$ cat src/rtl/latch_id_ex_pkg.sv
// Shared definitions for the ID/EX stage: control-bit positions, drain FSM states
// and the opcode values the control decoder also uses.
package latch_id_ex_pkg;

    localparam int CTRL_W        = 9;
    localparam int CTRL_REGWRITE = 0;
    localparam int CTRL_MEMTOREG = 1;
    localparam int CTRL_MEMWRITE = 2;
    localparam int CTRL_MEMREAD  = 3;
    localparam int CTRL_BRANCH   = 4;
    localparam int CTRL_REGDST   = 5;
    localparam int CTRL_ALUSRC   = 6;
    localparam int CTRL_ALUOP_LO = 7;
    localparam int CTRL_ALUOP_HI = 8;

    typedef enum logic [1:0] {
        ST_RUN    = 2'd0,
        ST_DRAIN  = 2'd1,
        ST_HALTED = 2'd2
    } state_e;

    localparam logic [5:0] OP_RTYPE = 6'h00;
    localparam logic [5:0] OP_BEQ   = 6'h04;
    localparam logic [5:0] OP_ADDI  = 6'h08;
    localparam logic [5:0] OP_LW    = 6'h23;
    localparam logic [5:0] OP_SW    = 6'h2B;
    localparam logic [5:0] OP_HALT  = 6'h3F;

endpackage

$ cat src/rtl/latch_id_ex_hazard.sv
// Load-use hazard compare: a load in EX whose destination is read by the instruction in ID.
module hazard_load_use #(
    parameter int N_BITS_REG = 5
) (
    input  logic                  ex_valid,
    input  logic                  ex_mem_read,
    input  logic [N_BITS_REG-1:0] ex_rt,
    input  logic [N_BITS_REG-1:0] id_rs,
    input  logic [N_BITS_REG-1:0] id_rt,
    input  logic                  id_valid,
    input  logic                  run,
    output logic                  stall
);

    logic load_use;

    // r0 is hardwired to zero, so a load targeting it never creates a dependency
    assign load_use = ex_valid & ex_mem_read & (ex_rt != '0) &
                      ((ex_rt == id_rs) | (ex_rt == id_rt));
    assign stall    = load_use & id_valid & run;

endmodule

$ cat src/rtl/latch_id_ex.sv
// ID/EX pipeline register with load-use stall and halt-drain FSM.
// Define ID_EX_STATS_EN to add the o_bubble_count flush/stall bubble counter.
module latch_id_ex
    import latch_id_ex_pkg::*;
#(
    parameter int N_BITS     = 32,
    parameter int N_BITS_REG = 5,
    parameter int N_DRAIN    = 3
) (
    input  logic                  i_clk,
    input  logic                  i_reset,
    input  logic                  i_enable,
    input  logic                  i_valid,
    input  logic                  i_halt,
    input  logic                  i_flush,
    input  logic [N_BITS-1:0]     i_instruccion,
    input  logic [N_BITS-1:0]     i_pc4,
    input  logic [N_BITS-1:0]     i_rs_data,
    input  logic [N_BITS-1:0]     i_rt_data,
    input  logic [CTRL_W-1:0]     i_ctrl,
    output logic [CTRL_W-1:0]     o_ctrl,
    output logic [N_BITS-1:0]     o_pc4,
    output logic [N_BITS-1:0]     o_rs_data,
    output logic [N_BITS-1:0]     o_rt_data,
    output logic [N_BITS-1:0]     o_imm,
    output logic [N_BITS_REG-1:0] o_rs,
    output logic [N_BITS_REG-1:0] o_rt,
    output logic [N_BITS_REG-1:0] o_rd,
    output logic [5:0]            o_funct,
    output logic                  o_valid,
    output logic                  o_stall,
    output logic                  o_halted
`ifdef ID_EX_STATS_EN
    ,
    output logic [15:0]           o_bubble_count
`endif
);

    localparam int CNT_W = (N_DRAIN > 1) ? $clog2(N_DRAIN) : 1;

    state_e                state_q, state_d;
    logic [CNT_W-1:0]      cnt_q, cnt_d;
    logic                  stall;
    logic                  bubble;
    logic                  capture_valid;
    logic [N_BITS_REG-1:0] id_rs, id_rt, id_rd;
    logic [N_BITS-1:0]     imm_ext;
    logic                  unused_opcode;

    assign id_rs         = i_instruccion[21 +: N_BITS_REG];
    assign id_rt         = i_instruccion[16 +: N_BITS_REG];
    assign id_rd         = i_instruccion[11 +: N_BITS_REG];
    assign imm_ext       = {{(N_BITS-16){i_instruccion[15]}}, i_instruccion[15:0]};
    assign unused_opcode = ^i_instruccion[N_BITS-1:26];

    hazard_load_use #(.N_BITS_REG(N_BITS_REG)) u_hazard (
        .ex_valid    (o_valid),
        .ex_mem_read (o_ctrl[CTRL_MEMREAD]),
        .ex_rt       (o_rt),
        .id_rs       (id_rs),
        .id_rt       (id_rt),
        .id_valid    (i_valid),
        .run         (state_q == ST_RUN),
        .stall       (stall)
    );

    assign o_stall       = stall;
    assign o_halted      = (state_q == ST_HALTED);
    assign bubble        = i_flush | stall | (state_q != ST_RUN);
    assign capture_valid = i_valid & ~i_halt;

    // A halt only counts if it actually enters EX: a flush or stall in the same cycle cancels it
    always_comb begin
        state_d = state_q;
        cnt_d   = cnt_q;
        case (state_q)
            ST_RUN: begin
                if (i_halt && i_valid && !i_flush && !stall) begin
                    state_d = ST_DRAIN;
                    cnt_d   = CNT_W'(N_DRAIN - 1);
                end
            end
            ST_DRAIN: begin
                if (cnt_q == '0) state_d = ST_HALTED;
                else             cnt_d   = cnt_q - CNT_W'(1);
            end
            ST_HALTED: state_d = ST_HALTED;
            default:   state_d = ST_RUN;
        endcase
    end

    always_ff @(posedge i_clk or negedge i_reset) begin
        if (!i_reset) begin
            state_q <= ST_RUN;
            cnt_q   <= '0;
        end else if (i_enable) begin
            state_q <= state_d;
            cnt_q   <= cnt_d;
        end
    end

    always_ff @(posedge i_clk or negedge i_reset) begin
        if (!i_reset) begin
            o_ctrl    <= '0;
            o_valid   <= 1'b0;
            o_pc4     <= '0;
            o_rs_data <= '0;
            o_rt_data <= '0;
            o_imm     <= '0;
            o_rs      <= '0;
            o_rt      <= '0;
            o_rd      <= '0;
            o_funct   <= '0;
        end else if (i_enable) begin
            if (bubble) begin
                o_ctrl    <= '0;
                o_valid   <= 1'b0;
                o_pc4     <= '0;
                o_rs_data <= '0;
                o_rt_data <= '0;
                o_imm     <= '0;
                o_rs      <= '0;
                o_rt      <= '0;
                o_rd      <= '0;
                o_funct   <= '0;
            end else begin
                o_ctrl    <= capture_valid ? i_ctrl : '0;
                o_valid   <= capture_valid;
                o_pc4     <= i_pc4;
                o_rs_data <= i_rs_data;
                o_rt_data <= i_rt_data;
                o_imm     <= imm_ext;
                o_rs      <= id_rs;
                o_rt      <= id_rt;
                o_rd      <= id_rd;
                o_funct   <= i_instruccion[5:0];
            end
        end
    end

`ifdef ID_EX_STATS_EN
    logic [15:0] bubble_count;

    // Only flush and load-use bubbles are counted; drain bubbles are expected behaviour
    always_ff @(posedge i_clk or negedge i_reset) begin
        if (!i_reset) begin
            bubble_count <= '0;
        end else if (i_enable && (i_flush || stall) && bubble_count != 16'hFFFF) begin
            bubble_count <= bubble_count + 16'd1;
        end
    end

    assign o_bubble_count = bubble_count;
`endif

endmodule
$ cat config.mk
export PLATFORM = ihp-sg13g2
export DESIGN_NAME = latch_id_ex
export DESIGN_NICKNAME = d
export VERILOG_FILES = /design/src/rtl/latch_id_ex_pkg.sv /design/src/rtl/latch_id_ex_hazard.sv /design/src/rtl/latch_id_ex.sv
export SDC_FILE = /design/constraint.sdc
export NUM_CORES = 1
export LEC_CHECK = 0
export BUFFER_PORTS_ARGS = -buffer_cell sg13g2_buf_2
export CORE_ASPECT_RATIO = 0.8
export CORE_MARGIN = 35
export CORE_UTILIZATION = 33
export CTS_CLUSTER_DIAMETER = 150
export CTS_CLUSTER_SIZE = 6
export DETAILED_ROUTE_END_ITERATION = 10
export PLACE_DENSITY = 0.71
export SYNTH_ARGS = -nofsm -noshare
export SYNTH_HDL_FRONTEND = slang
export SYNTH_SLANG_ARGS = --single-unit
$ cat constraint.sdc
create_clock -name i_clk -period 1.8 [get_ports i_clk]
set_clock_uncertainty 0.15 [all_clocks]
set_input_delay 0.18 -clock i_clk [delete_from_list [all_inputs] [get_ports i_clk]]
set_output_delay 0.18 -clock i_clk [all_outputs]
set_load 0.02 [all_outputs]
==> metrics, run 1 <==
WL/cell=32.18 um; Metal2 Track Usage GR=18.74%; XOR/XNOR Fraction of Synth Area=1.331%; failing checks=fanout limit; width of the chip=273.2 um; endpoint class of the critical path=flip-flop; CTS max path bufs=3; Max Cap Viol=0; Metal3 usage=11.66%; clock share of power=35.1%; root buffer cell=buf_8; Max FO, Critical Path=8; register bit total from synthesis=136; status=complete, but fails checks; post-synthesis compound-gate area fraction=12.10%; Ports=304; fmax=588.4 MHz; Arrival @ worst endpoint=1.80 ns; Req. time, crit path=1.90 ns; min cycle time layout=1.700 ns; worst skew pair latency=0.37 ns; Leak=1107 nW; initial antenna violation count=0; post-synthesis mux area share=0.1664%; crit path kind=in2reg; Avg Inst Size Synth=17.09 um2; Slew Viols, Final=0; Crit path largest cell delay=0.38 ns; GR peak layer=Metal2; simple-gate portion of the synthesized area=10.85%; largest family of logic cells by synthesized area=buffers and inverters; Worst setup endpoint=o_rs_data[21]; GRT Util Overall=7.457%; Area growth, synth to finish=57.21%; most frequent cells in the layout=305 x buf_2, 143 x inv_1, 137 x o21ai_1, 136 x dfrbpq_1, 134 x nand2_1; CP startpoint=i_instruccion[23]; Starting DRT DRC Count=303; die footprint=0.06354 mm2; critical hold path startpoint=i_valid; final hold vios=0; Setup TNS=0 ns; row cnt=42; CTS Buf Count=49; Detail Route Antenna Nets=0; most common cell after layout, fill and taps aside=buf_2; PortBufs=297; Diodes inserted=0; worst r2r path cells=9; worst slew slack as a fraction of its limit=89.97%; final HPWL from detailed placement=27,100 um; die height=232.6 um; Yosys warnings=1; Psw=2.452 mW; Initial Utilization=33.82%; RSZ-0062 raised after global routing=false; DRT Pass-1 Iters=5; first-pass GRT wire length=51,260 um; Power Density=627.3 mW/mm2; share of cells above drive strength 1=31.36%; CP max stage cell=dlygate4sd3_1; Crit path top cell by count=buf_2; Detailed Route WL=37,040 um; worst r2r dst=o_rs_data[21]; Mapped Cells=638; max-fanout violation count=1; htree depth=5; NumNets Final=1,288; DRC Markers=0; Int Pwr=8.300 mW; R2R setup slack=0.15 ns; Setup crit start kind=input port; worst path cell trace=dlygate4sd3_1 -> buf_2 -> xor2_1 -> nor3_2 -> a22oi_1 -> o21ai_1 -> buf_1 -> buf_4 -> buf_2 -> buf_2 -> o21ai_1; period utilization=94.42%; clock-pin transition on the worst setup and hold timing paths=0.02 ns; clk sinks=136; origin of the critical flop-to-flop path=o_rt[2]; Hold WC Path Type=in2reg; largest net degree at the start of global routing=17; Post-Syn Nets=781; final setup fails=0; core box area=0.03223 mm2; vias in the first global route=6,143; total gr overflow=0; sequential power share=47.2%; Tapcells=0; sequential element share of the synthesized area=61.11%; routability cong.=0.6122; sw frac=22.80%; TritonCTS clock tree=built; logic gate share of total power=17.7%; DR vias=6,013; vias per std cell=5.224; Worst VDD drop=9.749 mV; Unique masters post-synth=24; worst slew pin tran=0.2515 ns; Power, Total=10.75 mW; synthesized cell area=0.01090 mm2; post-cts sizing count=0; Metal4 usage=0.08001%; fill count=1,730
## sequential cells by signal, indices dropped and copies added (netlist names), 2 cells and up
| name | flops |
|---|---|
| cnt_q | 2 |
| state_q | 2 |
| o_rt_data | 32 |
| o_ctrl | 9 |
| o_rs | 5 |
| o_imm | 16 |
| o_rs_data | 32 |
| o_rt | 5 |
| o_pc4 | 32 |
## worst max-delay path, delay by kind of cell
| kind | cells | cell delay (ns) |
|---|---|---|
| AO/OA/AOI/OAI | 3 | 0.38 |
| XOR/XNOR | 1 | 0.11 |
| AND/OR/NAND/NOR | 1 | 0.14 |
| buffers and inverters | 6 | 0.99 |
## per-stage QoR
step / util [%] / hold slack (ns) / setup slack (ns) / std cells / area (um2)
6_report: 53.17 / 0.06520 / 0.1004 / 1151 / 17140
4_1_cts: 53.13 / 0.02643 / 0.07721 / 1149 / 17130
3_3_place_gp: 41.59 / 0.1270 / 0.1093 / 959 / 13410
5_1_grt: 53.17 / 0.05920 / 0.03759 / 1151 / 17140
3_5_place_dp: 41.59 / 0.1303 / 0.08418 / 959 / 13410
2_1_floorplan: - / 0.1038 / 0.4383 / 638 / 10900
## cell type report
class / instances / area (um2) / share of cell area, %
flip-flops and latches: 136 / 6662 / 38.87
repair buffers: 513 / 5530 / 32.26
multi-input cells: 310 / 2665 / 15.55
clock buffers: 49 / 1504 / 8.775
inverters: 135 / 734.8 / 4.287
clock inverters: 8 / 43.55 / 0.2540
## per-layer routing
metal   wire (um)  share of wire, %
Metal5          0                 0
Metal2      20190                54
Metal4        849               2.3
Metal3      16000                43
## cell usage after synthesis
cell | n | area [um2]
o21ai_1 | 137 | 1243
dfrbpq_1 | 136 | 6662
inv_1 | 135 | 734.8
nand2_1 | 134 | 972.5
buf_1 | 42 | 304.8
xor2_1 | 10 | 145.2
buf_16 | 9 | 408.2
nor2_1 | 7 | 50.80
buf_8 | 5 | 117.9
a221oi_1 | 3 | 43.55
nor2b_1 | 3 | 27.22
and2_1 | 2 | 18.14
nand2b_1 | 2 | 18.14
nand3_1 | 2 | 18.14
nor3_2 | 2 | 32.66
a21o_1 | 1 | 12.70
a21oi_1 | 1 | 9.072
a22oi_1 | 1 | 10.85
and4_1 | 1 | 14.52
buf_2 | 1 | 9.072
mux2_1 | 1 | 18.14
nor2_2 | 1 | 10.89
nor4_1 | 1 | 10.89
or2_1 | 1 | 9.072
## power groups by stage
stage | Combinational, mW | Clock [mW] | Sequential, mW
after floorplan | 0.724 | 0 | 5.35
after global placement | 1.69 | 0 | 5.08
after detailed placement | 1.71 | 0 | 5.09
after CTS | 1.89 | 3.79 | 5.07
after global routing | 2.06 | 3.96 | 5.12
final | 1.91 | 3.77 | 5.07
## worst min-delay path by stage
stage                     to  slack, ns  depth (start not counted)
2_1_floorplan        o_valid       0.10                          1
3_3_place_gp   o_rs_data[28]       0.13                          2
3_5_place_dp   o_rt_data[26]       0.13                          2
4_1_cts             cnt_q[1]       0.03                          5
5_1_grt             cnt_q[1]       0.06                          5
6_report            cnt_q[1]       0.07                          5
## cells by family after synthesis
group                  Yosys count
buffers and inverters          192
AND/OR/NAND/NOR                156
AO/OA/AOI/OAI                  143
flip-flops                     136
XOR/XNOR                        10
multiplexers                     1
## what timing repair did
action                                  CTS  global route
hold buffers                            133             0
setup buffers                             0             2
hold endpoints to repair                134             0
endpoints found under the setup margin    0             9
No activity file was read; power rests on OpenSTA's default activity.
==> run 2: changes to the inputs <==
--- a/config.mk
+++ b/config.mk
@@ -13,6 +13,8 @@
 export CTS_CLUSTER_SIZE = 6
 export DETAILED_ROUTE_END_ITERATION = 10
 export PLACE_DENSITY = 0.71
+export RECOVER_POWER = 50
+export SLEW_MARGIN = 0
 export SYNTH_ARGS = -nofsm -noshare
 export SYNTH_HDL_FRONTEND = slang
 export SYNTH_SLANG_ARGS = --single-unit
==> metrics, run 2 (same netlist as run 1, synthesis figures left out) <==
worst slew slack as a fraction of its limit=88.91% (-1.1 points); most common cell after layout, fill and taps aside=buf_1; Worst Hold End=cnt_q[1]; die height=232.6 um (unchanged); Psw=2.436 mW (-0.64%); fin area=0.01689 mm2 (-1.4%); Starting DRT DRC Count=284 (-6.3%); Worst VDD drop=9.819 mV (+0.72%); period utilization=94.51% (about the same); min cycle time layout=1.701 ns (+0.001550 ns); WL/cell=32.15 um (about the same); share of cells above drive strength 1=19.46% (-12 points); total gr overflow=0 (unchanged); final hold vios=0 (unchanged); failing checks=fanout limit; Diodes inserted=0 (unchanged); Core Util, Final=52.40% (-0.77 points); Crit path largest cell delay=0.38 ns (about the same); Power, Total=10.63 mW (-1.1%); Seq. cell area=0.006662 mm2 (unchanged); DRC Markers=0 (unchanged); PortBufs=297 (unchanged); Slew Viols, Final=0 (unchanged); routability cong.=0.6122 (unchanged); initial antenna violation count=0 (unchanged); Int Pwr=8.193 mW (-1.3%); Top Registers=o_pc4 (32), o_rs_data (32), o_rt_data (32); CP max stage cell=dlygate4sd3_1; CTS max path bufs=3 (unchanged); Ports=304 (unchanged); R2R setup slack=0.15 ns (about the same); GRT Util Overall=7.457% (unchanged); Tapcells=0 (unchanged); first-pass GRT wire length=51,260 um (unchanged); worst r2r path cells=9 (unchanged); crit path kind=in2reg; post-cts sizing count=0 (unchanged); htree depth=5 (unchanged); Crit path top cell by count=buf_1; Max FO, Critical Path=8 (unchanged); Area growth, synth to finish=54.93%; fill count=1,817 (+5.0%); DR vias=6,006 (-0.12%); multi-input logic area=0.002665 mm2 (unchanged); DRT Pass-1 Iters=4 (-1); Hold WC Path Type=in2reg; status=complete, but fails checks; root buffer cell=buf_8; cell count after placement=959 (unchanged); area of placed instances=0.01341 mm2 (unchanged); logic gate share of total power=16.9% (-0.8 points); worst skew pair latency=0.37 ns (about the same); worst hold path depth=5 (unchanged); Setup crit start kind=input port; worst slew pin tran=0.2781 ns (+0.02663 ns); Setup TNS=0 ns (unchanged); core box area=0.03223 mm2 (unchanged); sw frac=22.91% (+0.11 points); most frequent cells in the layout=208 x buf_1, 168 x buf_2, 143 x inv_1, 137 x o21ai_1, 136 x dfrbpq_1; Initial Utilization=33.82% (unchanged); critical hold path startpoint=i_valid; final HPWL from detailed placement=27,100 um (unchanged); Leak=1100 nW (-0.64%); fmax=587.8 MHz (about the same); max-fanout violation count=1 (unchanged); vias in the first global route=6,143 (unchanged); row cnt=42 (unchanged); worst r2r dst=o_rt_data[16]; clock share of power=35.4% (+0.3 points); Crit path buffers/inverters=6 (unchanged); CTS Buf Count=49 (unchanged); critical path's top delay family=buffers and inverters; width of the chip=273.2 um (unchanged); Max Cap Viol=0 (unchanged); Req. time, crit path=1.89 ns (about the same); RSZ-0062 raised after global routing=false; NumNets Final=1,288 (unchanged); TritonCTS clock tree=built; Detail Route Antenna Nets=0 (unchanged); Final Non-Filler Cells=1,151 (unchanged); clk sinks=136 (unchanged); sequential power share=47.7% (+0.5 points); origin of the critical flop-to-flop path=o_rt[3]; Power Density=629.3 mW/mm2 (+0.32%); Arrival @ worst endpoint=1.79 ns (about the same); vias per std cell=5.218 (-0.12%); largest net degree at the start of global routing=17 (unchanged); final setup fails=0 (unchanged); endpoint class of the critical path=flip-flop; clock-pin transition on the worst setup and hold timing paths=0.02 ns (about the same); die footprint=0.06354 mm2 (unchanged); worst path cell trace=dlygate4sd3_1 -> buf_2 -> xor2_1 -> nor3_2 -> a22oi_1 -> o21ai_1 -> buf_1 -> buf_4 -> buf_1 -> buf_1 -> o21ai_1; Detailed Route WL=37,010 um (about the same)
## run 2: cell types whose count changed in the layout (fill, tap and decap cells not counted)
cell	delta
buf_2	-137
buf_1	+137
## run 2: worst reg2reg max path, stage by stage, from the launching register on
cell,delay [ns]
dfrbpq_1,0.22
xor2_1,0.13
nor3_2,0.14
a22oi_1,0.15
o21ai_1,0.14
buf_1,0.11
buf_4,0.13
buf_1,0.09
buf_1,0.18
o21ai_1,0.09
## run 2: power by group through the flow
stage               Sequential [mW]  Clock (mW)  Combinational, mW
floorplan                      5.35           0              0.724
global placement               5.08           0               1.69
detailed placement             5.09           0               1.71
CTS                            5.07        3.79               1.89
global route                   5.11        3.96               1.95
finish                         5.07        3.76               1.80
## run 2: how the worst max path moves through the flow
stage,start,endpoint,slack (ns),cells after the start
6_report,i_instruccion[23],o_rt_data[16],0.1,11
3_3_place_gp,i_instruccion[23],o_rs_data[31],0.11,9
4_1_cts,i_instruccion[20],o_rs_data[22],0.08,10
2_1_floorplan,o_rt[4],o_imm[0],0.44,8
5_1_grt,i_instruccion[23],o_rt_data[19],0.04,11
3_5_place_dp,i_instruccion[20],o_rt_data[19],0.08,9
## run 2: per-layer routing
layer	wire, um	global-route usage, %	vias to the layer above
Metal1	-	-	3070
Metal2	19990	18.74	2763
Metal3	16020	11.66	173
Metal4	996	0.08001	0
Metal5	0	0	-
## run 2: repair_timing
item                                    CTS  global route
endpoints found under the setup margin    0             9
hold buffers                            133             0
hold endpoints to repair                134             0
setup buffers                             0             2
## run 2: cell type report
cell class	instances	share of cell area (%)
clock buffers	49	8.904
clock inverters	8	0.2578
inverters	135	4.350
multi-input cells	310	15.78
flip-flops and latches	136	39.44
repair buffers	513	31.27
## run 2: metrics by stage
step / hold WS [ns] / setup WS, ns
6_report: 0.07097 / 0.09886
5_1_grt: 0.05920 / 0.03759
4_1_cts: 0.02643 / 0.07721
3_5_place_dp: 0.1303 / 0.08418
3_3_place_gp: 0.1270 / 0.1093
2_1_floorplan: 0.1038 / 0.4383
==> run 3: changes to the inputs <==
--- a/config.mk
+++ b/config.mk
@@ -12,6 +12,7 @@
 export CTS_CLUSTER_DIAMETER = 150
 export CTS_CLUSTER_SIZE = 6
 export DETAILED_ROUTE_END_ITERATION = 10
+export GPL_TIMING_DRIVEN = 0
 export PLACE_DENSITY = 0.71
 export RECOVER_POWER = 50
 export SLEW_MARGIN = 0
==> metrics, run 3 (same netlist as run 1, synthesis figures left out) <==
status=complete, but fails checks; failing checks=fanout limit; PortBufs=297 (unchanged); Hold WC Path Type=in2reg; DRT Pass-1 Iters=4 (unchanged); row cnt=42 (unchanged); Diodes inserted=0 (unchanged); initial antenna violation count=0 (unchanged); root buffer cell=buf_8; clock share of power=34.4% (-1.0 points); critical path's top delay family=buffers and inverters; share of cells above drive strength 1=22.08% (+2.6 points); die height=232.6 um (unchanged); clk sinks=136 (unchanged); worst skew pair latency=0.37 ns (about the same); endpoint class of the critical path=flip-flop; TritonCTS clock tree=built; GRT Util Overall=7.950% (+0.49 points); DR WL Metal4=1395 um (+40%); most common cell after layout, fill and taps aside=buf_1; Ports=304 (unchanged); Seq. cell area=0.006664 mm2 (about the same); NumNets Final=1,319 (+2.4%); crit path kind=in2reg; width of the chip=273.2 um (unchanged); most frequent cells in the layout=205 x buf_1, 191 x buf_2, 143 x inv_1, 137 x o21ai_1, 135 x dfrbpq_1; Detail Route Antenna Nets=0 (unchanged); Setup TNS=0 ns (unchanged); DR vias=6,347 (+5.7%); sw frac=22.97% (+0.052 points); final HPWL from detailed placement=29,420 um (+8.5%); fmax=573.0 MHz (-2.5%); min cycle time layout=1.745 ns (+0.04417 ns); max-fanout violation count=1 (unchanged); Power Density=620.7 mW/mm2 (-1.4%); Top Registers=o_pc4 (32), o_rs_data (32), o_rt_data (32); worst slew slack as a fraction of its limit=88.58% (-0.33 points); core box area=0.03223 mm2 (unchanged); CTS max path bufs=3 (unchanged); final setup fails=0 (unchanged); RSZ-0062 raised after global routing=false; Metal2 Wirelength=20,650 um (+3.3%); Req. time, crit path=1.89 ns (about the same); Detailed Route WL=39,350 um (+6.3%); final hold vios=0 (unchanged); Slew Viols, Final=0 (unchanged); period utilization=96.96% (+2.5 points); Max Cap Viol=0 (unchanged); Starting DRT DRC Count=287 (+1.1%); routability cong.=0.6108 (-0.23%); Worst VDD drop=8.623 mV (-12%); htree depth=5 (unchanged); Max FO, Critical Path=8 (unchanged); Area growth, synth to finish=61.09%; sequential power share=46.5% (-1.2 points); Arrival @ worst endpoint=1.83 ns (+0.04 ns); CP max stage cell=dlygate4sd3_1; Setup crit start kind=input port; Leak=1073 nW (-2.4%); first-pass GRT wire length=54,660 um (+6.6%); worst path cell trace=dlygate4sd3_1 -> buf_2 -> xor2_1 -> nor2_1 -> a22oi_1 -> o21ai_1 -> buf_8 -> buf_2 -> buf_8 -> buf_1 -> o21ai_1; largest net degree at the start of global routing=17 (unchanged); top routing layer used=Metal5; Psw=2.504 mW (+2.8%); CTS Buf Count=49 (unchanged); fill count=1,763 (-3.0%); Int Pwr=8.397 mW (+2.5%); DR WL Metal3=17,280 um (+7.8%); multi-input logic area=0.002676 mm2 (+0.41%); vias per std cell=5.370 (+2.9%); Tapcells=0 (unchanged); Initial Utilization=33.82% (unchanged); R2R setup slack=0.11 ns (-0.04 ns); Crit path largest cell delay=0.38 ns (about the same); cell count after placement=991 (+3.3%); Crit path buffers/inverters=6 (unchanged); vias in the first global route=6,434 (+4.7%); logic gate share of total power=19.1% (+2.2 points); Final Non-Filler Cells=1,182 (+2.7%); clock-pin transition on the worst setup and hold timing paths=0.02 ns (about the same); worst slew pin tran=0.2864 ns (+0.008311 ns); total gr overflow=0 (unchanged); WL/cell=33.29 um (+3.5%); die footprint=0.06354 mm2 (unchanged); DRC Markers=0 (unchanged)
-- run 3: cell count changes in the layout (fill, tap and decap cells not counted), sizes merged --
cell	delta
dlygate4sd3	-1
buf	+32
-- run 3: power by group through the flow --
stage               clock network, mW  registers [mW]  logic, mW
finish                           3.75            5.07       2.09
global route                     3.93            5.11       2.24
CTS                              3.78            5.06       2.15
detailed placement                  0            5.09       1.98
global placement                    0            5.10       1.87
floorplan                           0            5.35      0.724
-- run 3: worst paths after layout --
check                      depth (start not counted)       endpoint              start
max                                               11  o_rs_data[11]  i_instruccion[25]
min                                                6        o_valid             i_halt
max reg2reg                                        9  o_rs_data[11]            o_rt[2]
min reg2reg                                        2       o_imm[9]           o_imm[9]
max in group asynchronous                          6       o_pc4[4]            i_reset
min in group asynchronous                          3     state_q[0]            i_reset
-- run 3: worst min-delay path: cells and delay by family --
family          cells  cell delay (ns)
compound gates      2             0.09
buf+inv             2             0.16
simple gates        2             0.10
-- run 3: timing repair --
item / in CTS / in global routing
hold buffers: 132 / 0
endpoints found under the hold margin: 133 / 0
resized for setup: 5 / 10
setup endpoints to repair: 80 / 63
setup buffers: 1 / 1
gates cloned: 0 / 0
pin swaps: 1 / 3
-- run 3: metal layers --
layer	vias to the layer above	track usage (%)
Metal1	3132	-
Metal2	3016	19.50
Metal3	191	12.69
Metal4	8	0.2467
Metal5	-	0
-- run 3: area by class of cell --
cell class	count	share of cell area, %
flip-flops and latches	136	37.94
repair buffers	487	29.04
multi-input cells	310	15.24
clock buffers	49	8.564
plain buffers	57	4.783
inverters	135	4.184
clock inverters	8	0.2479
-- run 3: through the flow --
stage / power [mW] / area, um2 / utilization (%) / worst slack (ns) / hold WS, ns
CTS: 11.00 / 17730 / 55.02 / 0.005744 / 0.01310
finish: 10.90 / 17560 / 54.49 / 0.05469 / 0.04379
global placement: 6.964 / 13600 / 42.18 / -0.5438 / 0.1264
floorplan: 6.075 / 10900 / - / 0.4383 / 0.1038
global route: 11.29 / 17560 / 54.49 / 0.004775 / 0.01787
detailed placement: 7.069 / 14000 / 43.44 / -0.6791 / 0.1299
